[src/rtl/lights_out_game_ctrl.sv]
// Game sequencer for the 3x3 lights-out field: clear/scramble, press decoding, move count, win detect.
// Define MOVE_LIMIT_EN to enable the move budget (MAX_MOVES) and the LOST state.
module lights_out_game_ctrl #(
    parameter int unsigned SCRAMBLE_MOVES = 7,
    parameter logic [15:0] LFSR_SEED      = 16'hACE1,
    parameter logic [7:0]  MAX_MOVES      = 8'd40
) (
    input  logic       clk,
    input  logic       rst_n,
    input  logic       ena,
    input  logic [8:0] btn,
    input  logic       start,
    input  logic [8:0] field,
    output logic       cmd_valid,
    output logic [8:0] cmd_onehot,
    output logic       cmd_clear,
    output logic [7:0] move_count,
    output logic       busy,
    output logic       won,
    output logic       lost
);

    typedef enum logic [3:0] {
        IDLE, CLEAR, SCRAMBLE, SSETTLE, PLAY, WAIT, PSETTLE, WIN
`ifdef MOVE_LIMIT_EN
        , LOST
`endif
    } state_t;

    state_t      state_q, state_d;
    logic [15:0] lfsr_q, lfsr_d;
    logic [8:0]  btn_q;
    logic [3:0]  scr_cnt_q, scr_cnt_d;
    logic [7:0]  mc_q, mc_d;
    logic [8:0]  cmd_q, cmd_d;

    logic [3:0]  scr_raw, scr_idx;
    logic [8:0]  scr_onehot;
    logic [8:0]  press;
    logic        press_ok;

    // Right-shifting Galois LFSR for x^16+x^14+x^13+x^11.
    assign lfsr_d     = {1'b0, lfsr_q[15:1]} ^ (lfsr_q[0] ? 16'hB400 : 16'h0000);
    assign scr_raw    = lfsr_q[3:0];
    assign scr_idx    = (scr_raw < 4'd9) ? scr_raw : scr_raw - 4'd9;
    assign scr_onehot = 9'b1 << scr_idx;

    // Only a single fresh rising edge is a legal move; chords are dropped.
    assign press    = btn & ~btn_q;
    assign press_ok = (press != 9'd0) && ((press & (press - 9'd1)) == 9'd0);

    always_comb begin
        // NOTE: every variable gets a default first so no latch is inferred.
        state_d   = state_q;
        scr_cnt_d = scr_cnt_q;
        mc_d      = mc_q;
        cmd_d     = cmd_q;
        case (state_q)
            IDLE:     if (start) state_d = CLEAR;
            CLEAR: begin
                mc_d      = 8'd0;
                scr_cnt_d = 4'(SCRAMBLE_MOVES);
                state_d   = SCRAMBLE;
            end
            SCRAMBLE: begin
                scr_cnt_d = scr_cnt_q - 4'd1;
                if (scr_cnt_q == 4'd1) state_d = SSETTLE;
            end
            SSETTLE:  state_d = (field == 9'd0) ? CLEAR : PLAY;
            PLAY: begin
                if (press_ok) begin
                    cmd_d   = press;
                    mc_d    = (mc_q == 8'hFF) ? mc_q : mc_q + 8'd1;
                    state_d = WAIT;
                end else if (start) begin
                    state_d = CLEAR;
                end
            end
            WAIT:     state_d = PSETTLE;
            PSETTLE: begin
                if (field == 9'd0)           state_d = WIN;
`ifdef MOVE_LIMIT_EN
                else if (mc_q == MAX_MOVES)  state_d = LOST;
`endif
                else                         state_d = PLAY;
            end
            WIN:      if (start) state_d = CLEAR;
`ifdef MOVE_LIMIT_EN
            LOST:     if (start) state_d = CLEAR;
`endif
            default:  state_d = IDLE;
        endcase
    end

    always_ff @(posedge clk) begin
        // NOTE: sequential state uses non-blocking assignments only.
        if (!rst_n) begin
            state_q   <= IDLE;
            lfsr_q    <= LFSR_SEED;
            btn_q     <= 9'd0;
            scr_cnt_q <= 4'd0;
            mc_q      <= 8'd0;
            cmd_q     <= 9'd0;
        end else if (ena) begin
            state_q   <= state_d;
            lfsr_q    <= lfsr_d;
            btn_q     <= btn;
            scr_cnt_q <= scr_cnt_d;
            mc_q      <= mc_d;
            cmd_q     <= cmd_d;
        end
    end

    // Strobes are gated by ena so a frozen controller never re-issues a command.
    always_comb begin
        cmd_valid  = 1'b0;
        cmd_clear  = 1'b0;
        cmd_onehot = 9'd0;
        if (ena) begin
            case (state_q)
                CLEAR:    cmd_clear = 1'b1;
                SCRAMBLE: begin
                    cmd_valid  = 1'b1;
                    cmd_onehot = scr_onehot;
                end
                WAIT: begin
                    cmd_valid  = 1'b1;
                    cmd_onehot = cmd_q;
                end
                default: ;
            endcase
        end
    end

    assign busy       = (state_q == CLEAR) || (state_q == SCRAMBLE) || (state_q == SSETTLE);
    assign won        = (state_q == WIN);
    assign move_count = mc_q;

`ifdef MOVE_LIMIT_EN
    assign lost = (state_q == LOST);
`else
    // Without the move budget MAX_MOVES has no effect and play is unlimited.
    assign lost = 1'b0 & (|MAX_MOVES);
`endif

endmodule
[config.mk]
export PLATFORM = asap7
export DESIGN_NAME = lights_out_game_ctrl
export DESIGN_NICKNAME = d
export VERILOG_FILES = /design/src/rtl/lights_out_game_ctrl.sv
export SDC_FILE = /design/constraint.sdc
export NUM_CORES = 1
export LEC_CHECK = 0
export BUFFER_PORTS_ARGS = -buffer_cell BUFx2_ASAP7_75t_R
export CORE_ASPECT_RATIO = 1.75
export CORE_MARGIN = 1
export CORE_UTILIZATION = 53
export CORNER = TC
export CTS_CLUSTER_SIZE = 40
export DETAILED_ROUTE_END_ITERATION = 8
export PLACE_DENSITY = 0.89
export SLEW_MARGIN = 20
export SYNTH_ARGS = -nofsm -noshare
export SYNTH_HDL_FRONTEND = slang
export SYNTH_SLANG_ARGS = --single-unit
[constraint.sdc]
# times in ps, capacitances in fF
create_clock -name clk -period 255 [get_ports clk]
set_input_delay 12.75 -clock clk [delete_from_list [all_inputs] [get_ports clk]]
set_output_delay 12.75 -clock clk [all_outputs]
set_load 2 [all_outputs]
## Word-level counts from Yosys, hierarchy flattened

Index checks and enable logic that the tools add are counted.

| storage, ports and cells | value |
|---|---|
| word-level logic and storage cells | 61 |
| memories | 0 |
| bits in registers | 50 |
| memory bits (writable) | 0 |
| ROM bits | 0 |
| input bits | 22 |
| bits in latches | 0 |

| operators by class | value |
|---|---|
| magnitude comparators | 1 |
| bitwise logic cells | 4 |
| div/mod/pow operators | 0 |
| reduce and logical (&&, ||, !) cells | 15 |
| equality and inequality tests | 12 |
| $add $sub $neg | 4 |
| $mul | 0 |
| shifts and indexed selects | 1 |
| mux-type cells | 18 |

Operators with widths:

| kind | count |
|---|---|
| $pmux 4 s7 | 1 |
| $and 9x9->9 | 2 |
| $logic_not 9->1 | 2 |
| $pmux 9 s2 | 1 |
| $eq 4x3->1 const B | 4 |
| $mux 16 | 1 |
| $mux 4 | 4 |
| $mux 8 | 2 |
| $pmux 8 s2 | 1 |
| $xor 15x16->16 | 1 |
| $mux 9 | 1 |
| $not 9->9 | 1 |
| $reduce_bool 9->1 | 1 |
| $shl 1x4->9 const A | 1 |
| $sub 9x1->9 const B | 1 |
| $add 8x1->8 const B | 1 |
| $eq 4x1->1 const B | 2 |
| $eq 4x2->1 const B | 2 |
| $eq 8x8->1 const B | 1 |
| $pmux 4 s2 | 1 |
| $ne 2x2->1 const B | 3 |
| $logic_not 4->1 | 1 |
| $lt 4x4->1 const B | 1 |
| $mux 1 | 4 |
| other kinds (11) | 15 |

## Longest topological paths before layout

Gate-level depths: netlist (run 1).

| depth | value |
|---|---|
| depth after elaboration | 8 |
| mapped depth | 9 |
| depth with buffers taken out | 6 |

## Least setup slack after synthesis (run 1)

OpenSTA, ideal clock, no wires.

| timing path | value |
|---|---|
| path type | register to register |
| from | register btn_q[1] |
| to | register mc_q[2], in the netlist move_count[2] |
| buffers on the path | 1 |
| required time | 235.0 ps |
| arrival time | 272.1 ps |
| path slack | -37.0 ps |
| stages on the path, launching flop included | 8 |
| cells stage by stage | DFFHQNx1 > AO222x2 > OA31x2 > AOI211x1 > OA211x2 > BUFx6f > AND5x1 > OA31x2 |

| between the ends | value |
|---|---|
| word-level cells in the longest chain between the ends | 8 |
| elaborated cells between the ends (all ways) | 9 |

RTL lines:

| what | RTL line | source |
|---|---|---|
| start: declaration | 32 | `logic [8:0] btn_q;` |
| start signal: assignment | 107 | `btn_q <= btn;` |
| $not 9->9 * | 49 | `assign press = btn & ~btn_q;` |
| $and 9x9->9 * | 49 |  |
| $sub 9x1->9 | 50 | `assign press_ok = (press != 9'd0) && ((press & (press - 9'd1)) == 9'd0);` |
| $and 9x9->9 | 50 |  |
| $logic_not 9->1 | 50 |  |
| $logic_and 1x1->1 * | 50 |  |
| $ne 2x2->1 (no source line) * | - |  |
| $reduce_and 4->1 (no source line) * | - |  |
| end signal: assignment | 109 | `mc_q <= mc_d;` |
| end: declaration | 34 | `logic [7:0] mc_q, mc_d;` |

Mark *: on every way between the ends. The rest lies on a longest branch, timed or not.
A chain may end at the register's enable or synchronous reset.

## Worst setup path after layout (run 1)

| timing path | value |
|---|---|
| from | register btn_q[1] |
| to | register cmd_q[6] |

| between the ends | value |
|---|---|
| word-level cells in the longest chain between the ends | 7 |
| elaborated cells between the ends (all ways) | 8 |

RTL lines:

| what | RTL line | source |
|---|---|---|
| $not 9->9 * | 49 |  |
| $and 9x9->9 * | 49 |  |
| $sub 9x1->9 | 50 |  |
| $and 9x9->9 | 50 |  |
| $logic_not 9->1 | 50 |  |
| $logic_and 1x1->1 * | 50 |  |
| $reduce_and 3->1 (no source line) * | - |  |
| end signal: assignment | 110 | `cmd_q <= cmd_d;` |
| end: declaration | 35 | `logic [8:0] cmd_q, cmd_d;` |

Marked as above.

==> impl_metrics.py, run 1 <==
metrics = {
    "worst_setup_path": {
        "r2r_slack_ps": -52,
        "crit_chain": "AO222x2, OA31x2, AOI211x1, OA211x2, BUFx6f, BUFx6f, BUFx12f, AOI21x1, OA21x2",
        "crit_type": "reg2reg",
        "worstRegToRegCells": 9,
        "critPathLaunch": "btn_q[1]$_SDFFE_PN0P_",
        "r2r-end": "cmd_q[6]$_SDFFE_PN0P_",
        "r2r_start": "btn_q[1]$_SDFFE_PN0P_",
        "crit_fanout": 5,
        "end_kind": "flop",
        "worst-endpoint-arrival_ps": 357,
        "critPathLaunchType": "flop",
        "slowest_stage": "DFFHQNx1",
        "crit_top_cell": "BUFx6f",
        "crit_required_ps": 306,
        "max_stage_delay_ps": 71,
    },
    "detailed_routing": {
        "ant_nets": 0,
        "wl_m4_um": 55,
        "drt_iter0_drc": 47,
        "routed-wl-m3_um": 544,
        "viasPerCell": 6.63,
        "wirelength_m2_um": 299,
        "vias": 3495,
        "first_pass_iters": 3,
        "drc": 0,
        "wl_per_cell_um": 1.76,
        "wl_um": 928,
    },
    "synth": {
        "synthArstFlopShare_pct": 0,
        "synthAdderAreaFrac_pct": 0.310,
        "ys_warn_count": 1,
        "synth.most_common_cell": "DFFHQNx1",
        "synth_compound_area_share_pct": 28.4,
        "yosysUniqueCellTypes": 37,
        "synth_ff_type": "DFFHQNx1",
        "synth-seq-cells": 49,
        "synth_top_area_cell": "DFFHQNx1",
        "synth.top_cells.by_count": "DFFHQNx1 (49), NAND2x1 (34), AND2x2 (29), INVx1 (27), OA211x2 (26)",
        "synth-simple-area-share_pct": 26.6,
        "synth.top_cell.area_share_pct": 33.7,
        "synth_comb_area_leader": "compound AO/OA/AOI/OAI gates",
        "syn_inst": 335,
        "netlist_top_cells_area": "DFFHQNx1 (34%), OA211x2 (7.2%), NAND2x1 (7.0%)",
        "synth-seq-area-share_pct": 33.7,
        "syn_area_per_cell_um2": 0.126,
        "synth_nets": 357,
        "synthXorXnorAreaFrac_pct": 2.65,
        "syn_area_um2": 42.3,
    },
    "status": {
        "violations": "negative setup slack",
        "status": "finished, violations left",
    },
    "pwr": {
        "cellPowerDensity_nw_per_um2": 9720,
        "power_mw": 0.541,
        "peakVddDrop_uv": 3340,
        "leakage_nw": 56.9,
    },
    "floorplanning": {
        "coreArea_um2": 77.7,
        "die_y_um": 13.8,
        "fp.dieW_um": 8.76,
        "dieArea_um2": 121,
        "num_rows": 43,
        "initial_core_util_pct": 54.5,
        "ioPinCount": 44,
    },
    "final_layout": {
        "fin_nets": 462,
        "layout-drive-gt1-share_pct": 53.3,
        "area_growth_pct": 31.6,
        "insertedDiodeCount": 0,
        "finish.utilization_pct": 71.7,
    },
    "timing": {
        "clock-skew-final_ps": 5.32,
        "min_period_ps": 307,
        "fin_crit_sh_pct": 120,
        "slew_violations": 0,
        "hold_viol": 0,
        "timing.final.ws_setup_ps": -51.6,
        "tightest_slew_ps": 95.4,
        "setup_viol": 33,
        "rsz0062_at_grt": "yes",
        "fmax_mhz": 3260,
        "worst_slew_margin_rel_pct": 70.2,
        "whs_ps": 1.40,
    },
    "grt": {
        "grt_pass1_vias": 3386,
        "grt_overflow": 0,
        "track_usage_pct": 9.28,
        "grt_pass1_wl_mm": 1.49,
        "grt_max_degree": 36,
    },
    "cts": {
        "cts_buffer_depth": 2,
        "cts_sinks": 49,
        "cts_tree": "built",
        "cts_root_buf": "BUFx4",
        "path_clk_slew_ps": 33,
        "numCtsBuffers": 5,
        "htreeDepth": 2,
        "clkLatencyLatePin_ps": 61,
    },
    "min_path": {
        "min_path_cells": 3,
        "min-delay-start": "btn[0]",
        "min_to": "btn_q[0]$_SDFFE_PN0P_",
        "hold_path_class": "in2reg",
    },
    "placed_design": {
        "hpwl_um": 634,
        "place_congestion": 0.509,
        "portBuffers": 42,
    },
    "flow_run": {
        "max-cap-violations": 0,
    },
}
==> critical path: cells and delay by family (launching register included) <==
kind            cells  cell delay (ps)
flops               1               71
compound gates      6              162
buf+inv             3               62
==> through the flow <==
stage | setup TNS [ps] | setup slack, ps | std cells | cell area (um^2)
after CTS | -1159 | -43.3 | 522 | 54.5
after global routing | -1539 | -57.1 | 527 | 55.7
after floorplan | -575 | -34.8 | 335 | 42.6
after detailed placement | -881 | -49.7 | 490 | 50.5
after global placement | -772 | -43.5 | 490 | 50.5
final | -1316 | -51.6 | 527 | 55.7
==> registers in the layout, indices dropped and copies added, names as in the netlist <==
| name | flops |
|---|---|
| btn_q | 9 |
| cmd_q | 9 |
| lfsr_q | 16 |
| move_count | 8 |
| scr_cnt_q | 4 |
| state_q | 3 |
==> final cells by class <==
cell class	count	area [um^2]
sequential	49	14.3
tap	86	2.51
multi-input combinational	233	25.0
inverter	28	1.24
fill	376	22.0
timing repair buffer	122	11.6
clock inverter	3	0.525
tie	1	0.0437
clock buffer	5	0.510
==> timing repair <==
action                                  in CTS  in global routing
endpoints found under the hold margin        8                  1
cloned                                       2                  0
setup buffers                               16                  4
hold buffers                                 6                  1
pin swaps                                   33                 13
endpoints found under the setup margin      32                 34
resized for setup                           31                 17
==> report_power, final <==
part           switching [mW]  internal, mW
registers              0.0111         0.240
logic                  0.0696        0.0856
clock network          0.0894        0.0451
==> per-layer routing <==
metal  part of all wire [%]  track usage (%)  vias up
M7                        0                0        -
M6                        0                0        0
M5                      3.0             3.02        0
M4                      5.9             1.80       27
M3                       59             22.5      168
M2                       32             17.0     1905
M1                        -                -     1395
==> cell usage in the layout (no fill, tap or decap), types with 2 or more instances in the layout <==
master    instances
BUFx6f           22
OR3x1            15
BUFx4             5
AOI22x1           5
DFFHQNx1         49
INVx5             2
AND2x2           29
OA31x2            2
OR5x1             2
AND4x1           13
NAND2x1          33
OAI22x1           7
AOI21x1          10
XNOR2x2           4
AO221x2           5
INVx1            27
OR2x2             2
BUFx3            63
AND3x1           15
AO22x2            2
OA21x2           23
OA211x2          26
OR4x1             3
XOR2x2            3
NOR2x1            8
AOI211x1          2
BUFx2            36
AO21x1           13
==> worst max path at each step <==
stage                                 endpoint  slack, ps  cells past startpoint
floorplan           move_count[2]$_SDFFE_PN0P_        -35                      7
global placement         cmd_q[7]$_SDFFE_PN0P_        -44                      9
detailed placement       cmd_q[7]$_SDFFE_PN0P_        -50                      9
CTS                              cmd_onehot[6]        -43                      7
global route             cmd_q[6]$_SDFFE_PN0P_        -57                      9
finish                   cmd_q[6]$_SDFFE_PN0P_        -52                      9
==> kinds of logic (layout without fill, tap and decap cells) <==
group / Yosys count / count (layout)
AND/OR/NAND/NOR: 125 / 125
AO/OA/AOI/OAI: 100 / 100
buffers and inverters: 52 / 158
flip-flops: 49 / 49
XOR/XNOR: 7 / 7
adder cells (fa/ha/maj): 1 / 1
other: 1 / 1
Note: power is estimated with default switching activity, not from simulation.
==> inputs of run 2 (changes only) <==
CORE_ASPECT_RATIO = 0.8   (was 1.75)
==> impl_metrics.py, run 2 (synthesis gave the netlist of run 1 again) <==
metrics = {
    "cts": {
        "htreeDepth": 2,
        "cts_tree": "built",
        "path_clk_slew_ps": 52,
        "cts_sinks": 49,
        "cts_root_buf": "BUFx2",
        "numCtsBuffers": 5,
        "cts_buffer_depth": 2,
        "clkLatencyLatePin_ps": 61,
    },
    "timing": {
        "hold_viol": 1,
        "fmax_mhz": 3190,
        "whs_ps": -0.148,
        "timing.final.ws_setup_ps": -58.9,
        "slew_violations": 0,
        "rsz0062_at_grt": "yes",
        "clock-skew-final_ps": 6.98,
        "min_period_ps": 314,
        "fin_tns_setup_ps": -1487,
        "worst_slew_margin_rel_pct": 67.1,
        "fin_crit_sh_pct": 123,
        "tightest_slew_ps": 105,
        "setup_viol": 36,
    },
    "status": {
        "status": "finished, violations left",
        "violations": "negative hold slack, negative setup slack",
    },
    "grt": {
        "grt_pass1_wl_mm": 1.44,
        "grt_max_degree": 34,
        "grt_overflow": 0,
        "grt_pass1_vias": 3239,
        "track_usage_pct": 8.90,
    },
    "worst_setup_path": {
        "slowest_stage": "DFFHQNx1",
        "crit_top_cell": "BUFx3",
        "r2r_start": "btn_q[1]$_SDFFE_PN0P_",
        "worst-endpoint-arrival_ps": 301,
        "worstRegToRegCells": 7,
        "crit_fanout": 5,
        "max_stage_delay_ps": 78,
        "crit_family": "buffers and inverters",
        "end_kind": "primary output",
        "crit_chain": "INVx1, BUFx3, OR3x1, BUFx3, OAI22x1, AND2x2, BUFx6f",
        "critPathLaunchType": "flop",
        "crit_type": "reg2out",
        "crit_required_ps": 242,
        "r2r_slack_ps": -51,
        "critPathBufInv": 4,
        "r2r-end": "cmd_q[4]$_SDFFE_PN0P_",
    },
    "pwr": {
        "leakage_nw": 55.7,
        "cellPowerDensity_nw_per_um2": 10100,
        "peakVddDrop_uv": 4040,
        "power_mw": 0.553,
    },
    "final_layout": {
        "area_growth_pct": 29.3,
        "insertedDiodeCount": 0,
        "finalInstanceArea_um2": 54.7,
        "seqCellArea_um2": 14.3,
        "layout-drive-gt1-share_pct": 54.0,
        "final_common_cell": "BUFx3",
        "largest_register_ffs": 16,
        "fillers": 359,
        "fin_nets": 467,
        "multi_input_area_um2": 25.0,
        "fin_cells": 504,
        "final_cell_mix": "BUFx3 (68), BUFx2 (50), DFFHQNx1 (49)",
        "largest_register": "lfsr_q",
        "biggestRegsByFlops": "lfsr_q: 16 flops, btn_q: 9 flops, cmd_q: 9 flops",
        "finish.utilization_pct": 70.4,
    },
    "detailed_routing": {
        "viasPerCell": 7.11,
        "drt_iter0_drc": 88,
        "ant_nets": 0,
        "drc": 0,
        "wl_per_cell_um": 1.77,
        "first_pass_iters": 4,
        "vias": 3581,
        "wl_um": 893,
    },
    "floorplanning": {
        "dieArea_um2": 120,
        "coreArea_um2": 77.8,
        "initial_core_util_pct": 54.4,
        "ioPinCount": 44,
        "num_rows": 29,
        "die_y_um": 9.99,
        "fp.dieW_um": 12.0,
    },
    "placed_design": {
        "hpwl_um": 608,
        "portBuffers": 42,
        "numPlacedInstances": 466,
        "dp_slack_ps": -60.7,
        "place_area_um2": 50.1,
        "place_congestion": 0.570,
    },
    "flow_run": {
        "max-cap-violations": 0,
    },
    "min_path": {
        "min_to": "move_count[2]$_SDFFE_PN0P_",
        "hold_path_class": "in2reg",
        "min_path_cells": 2,
        "min-delay-start": "rst_n",
    },
}
[run 2: worst reg2reg max path, stage by stage, from the launching register on]
cell,delay [ps]
DFFHQNx1,74
AO222x2,52
OA31x2,27
AOI211x1,15
OA211x2,45
BUFx6f,27
AND4x1,32
OA21x2,23
[run 2: area by class of cell]
cell class                      count  area share, %
Multi-Input combinational cell    233           45.8
Sequential cell                    49           26.1
Timing Repair Buffer              127           20.8
Tap cell                           58           3.09
Inverter                           28           2.29
Clock buffer                        6           1.46
Clock inverter                      2          0.426
Tie cell                            1         0.0799
[run 2: worst max-delay path by stage]
stage	start	endpoint	slack [ps]	cells past startpoint
6_report	state_q[1]$_SDFFE_PN0P_	cmd_onehot[2]	-59	7
3_3_place_gp	btn_q[1]$_SDFFE_PN0P_	cmd_q[3]$_SDFFE_PN0P_	-55	8
3_5_place_dp	btn_q[1]$_SDFFE_PN0P_	cmd_q[8]$_SDFFE_PN0P_	-61	8
4_1_cts	state_q[1]$_SDFFE_PN0P_	cmd_onehot[2]	-55	7
5_1_grt	state_q[1]$_SDFFE_PN0P_	cmd_onehot[2]	-64	7
2_1_floorplan	btn_q[1]$_SDFFE_PN0P_	move_count[2]$_SDFFE_PN0P_	-35	7
[run 2: routing by layer]
layer	vias up	track usage (%)	wire length, um
M1	1405	-	-
M5	0	1.83	17
M4	24	2.19	83
M2	1915	20.4	341
M6	0	0	0
M7	-	0	0
M3	237	18.4	451
[run 2: repair_timing]
| item | in CTS | in global routing |
|---|---|---|
| pin swaps | 32 | 15 |
| resized for setup | 26 | 10 |
| hold buffers | 15 | 1 |
| setup endpoints to repair | 32 | 35 |
| gates cloned | 1 | 0 |
| setup buffers | 9 | 4 |
| endpoints found under the hold margin | 11 | 1 |
[run 2: power by group]
group	switching [mW]	leakage, nW	total, mW	internal (mW)
clock	0.0866	1.36	0.152	0.0649
sequential	0.0114	10.9	0.251	0.240
combinational	0.0676	43.4	0.150	0.0827
total	0.166	55.7	0.553	0.388
==> inputs of run 3 (changes only) <==
SKIP_LAST_GASP = 1   (was default)
==> impl_metrics.py, run 3 (synthesis gave the netlist of run 1 again) <==
metrics = {
    "status": {
        "status": "finished, violations left",
        "violations": "negative setup slack",
    },
    "cts": {
        "numCtsBuffers": 5,
        "cts_tree": "built",
        "clkLatencyLatePin_ps": 61,
        "cts_root_buf": "BUFx2",
        "cts_sinks": 49,
        "htreeDepth": 2,
        "cts_buffer_depth": 2,
        "path_clk_slew_ps": 51,
    },
    "floorplanning": {
        "die_y_um": 9.99,
        "num_rows": 29,
        "fp.dieW_um": 12.0,
        "initial_core_util_pct": 54.4,
        "ioPinCount": 44,
        "coreArea_um2": 77.8,
        "dieArea_um2": 120,
    },
    "pwr": {
        "cellPowerDensity_nw_per_um2": 10100,
        "leakage_nw": 55.5,
        "peakVddDrop_uv": 4030,
    },
    "final_layout": {
        "multi_input_area_um2": 25.0,
        "final_cell_mix": "BUFx3 (69), BUFx2 (50), DFFHQNx1 (49)",
        "layout-drive-gt1-share_pct": 54.0,
        "finalInstanceArea_um2": 54.7,
        "insertedDiodeCount": 0,
        "largest_register_ffs": 16,
        "final_common_cell": "BUFx3",
        "fin_nets": 467,
        "fin_cells": 504,
        "biggestRegsByFlops": "lfsr_q: 16 flops, btn_q: 9 flops, cmd_q: 9 flops",
        "area_growth_pct": 29.2,
        "fillers": 361,
        "seqCellArea_um2": 14.3,
        "largest_register": "lfsr_q",
    },
    "worst_setup_path": {
        "max_stage_delay_ps": 77,
        "end_kind": "primary output",
        "crit_top_cell": "BUFx3",
        "crit_chain": "INVx1, BUFx3, OR3x1, BUFx3, OAI22x1, AND2x2, BUFx3",
        "crit_required_ps": 242,
        "crit_fanout": 5,
        "worst-endpoint-arrival_ps": 299,
        "crit_type": "reg2out",
        "worstRegToRegCells": 9,
        "slowest_stage": "DFFHQNx1",
        "critPathLaunchType": "flop",
    },
    "timing": {
        "fmax_mhz": 3210,
        "hold_viol": 0,
        "timing.final.ws_setup_ps": -56.6,
        "slew_violations": 0,
        "min_period_ps": 312,
        "fin_crit_sh_pct": 122,
        "clock-skew-final_ps": 7.76,
        "worst_slew_margin_rel_pct": 68.2,
        "rsz0062_at_grt": "yes",
        "tightest_slew_ps": 102,
        "setup_viol": 35,
    },
    "detailed_routing": {
        "drt_iter0_drc": 78,
        "wl_m4_um": 81,
        "wl_um": 886,
        "wl_per_cell_um": 1.76,
        "viasPerCell": 7.04,
        "ant_nets": 0,
        "wirelength_m2_um": 342,
        "routed-wl-m3_um": 445,
        "first_pass_iters": 4,
        "drc": 0,
        "highest_layer": "M5",
        "vias": 3547,
    },
    "grt": {
        "grt_overflow": 0,
        "grt_pass1_vias": 3238,
        "grt_max_degree": 34,
        "track_usage_pct": 8.88,
        "grt_pass1_wl_mm": 1.44,
    },
    "placed_design": {
        "numPlacedInstances": 466,
        "place_congestion": 0.570,
        "hpwl_um": 608,
        "place_area_um2": 50.1,
        "portBuffers": 42,
    },
    "min_path": {
        "min_path_cells": 2,
        "hold_path_class": "in2reg",
    },
    "flow_run": {
        "max-cap-violations": 0,
    },
}
run 3: power breakdown:
| group | total [mW] | switching, mW | internal (mW) |
|---|---|---|---|
| clock | 0.150 | 0.0852 | 0.0649 |
| sequential | 0.251 | 0.0112 | 0.240 |
| combinational | 0.150 | 0.0673 | 0.0826 |
| total | 0.551 | 0.164 | 0.387 |
run 3: path summary, 6_finish.rpt:
| kind | startpoint | end | slack (ps) |
|---|---|---|---|
| worst min register to register | move_count[7]$_SDFFE_PN0P_ | move_count[7]$_SDFFE_PN0P_ | 56 |
| worst max-delay path | state_q[1]$_SDFFE_PN0P_ | cmd_onehot[2] | -57 |
| worst min-delay path | rst_n | move_count[2]$_SDFFE_PN0P_ | 2 |
| worst max register to register | btn_q[1]$_SDFFE_PN0P_ | cmd_q[5]$_SDFFE_PN0P_ | -52 |
run 3: final cells by class:
cell class,count,area share [%]
multi-input combinational,233,45.8
tap,58,3.09
sequential,49,26.1
timing repair buffer,127,20.7
clock inverter,2,0.427
tie,1,0.0800
clock buffer,6,1.47
inverter,28,2.29
run 3: per-layer routing:
| metal | global-route usage, % | vias up |
|---|---|---|
| M7 | 0 | - |
| M4 | 2.19 | 19 |
| M6 | 0 | 0 |
| M5 | 1.83 | 0 |
| M2 | 20.4 | 1920 |
| M3 | 18.3 | 203 |
| M1 | - | 1405 |
run 3: critical path: cells and delay by family (launching register included):
family                 cells  cell delay [ps]
buffers and inverters      4               90
DFF                        1               77
and+or+nand+nor            2               56
AOI/OAI and AO/OA          1               14
run 3: repair_timing:
action                                  4_1_cts  5_1_grt
cloned                                        1        0
setup buffers                                 9        4
endpoints found under the setup margin       32       35
gates resized for setup                      22       13
pin swaps                                    30       14
hold buffers                                 15        1
hold endpoints to repair                     11        1
run 3: per-stage QoR:
stage	power [mW]	worst slack [ps]	utilization, %	hold WS, ps	TNS, ps
after global routing	0.564	-63.0	70.3	0.0337	-1668
after floorplan	0.359	-34.8	-	31.9	-575
after CTS	0.545	-54.6	69.2	0.0765	-1367
after detailed placement	0.392	-60.7	64.4	53.2	-969
final	0.551	-56.6	70.3	1.91	-1449
after global placement	0.390	-54.6	64.4	53.0	-872
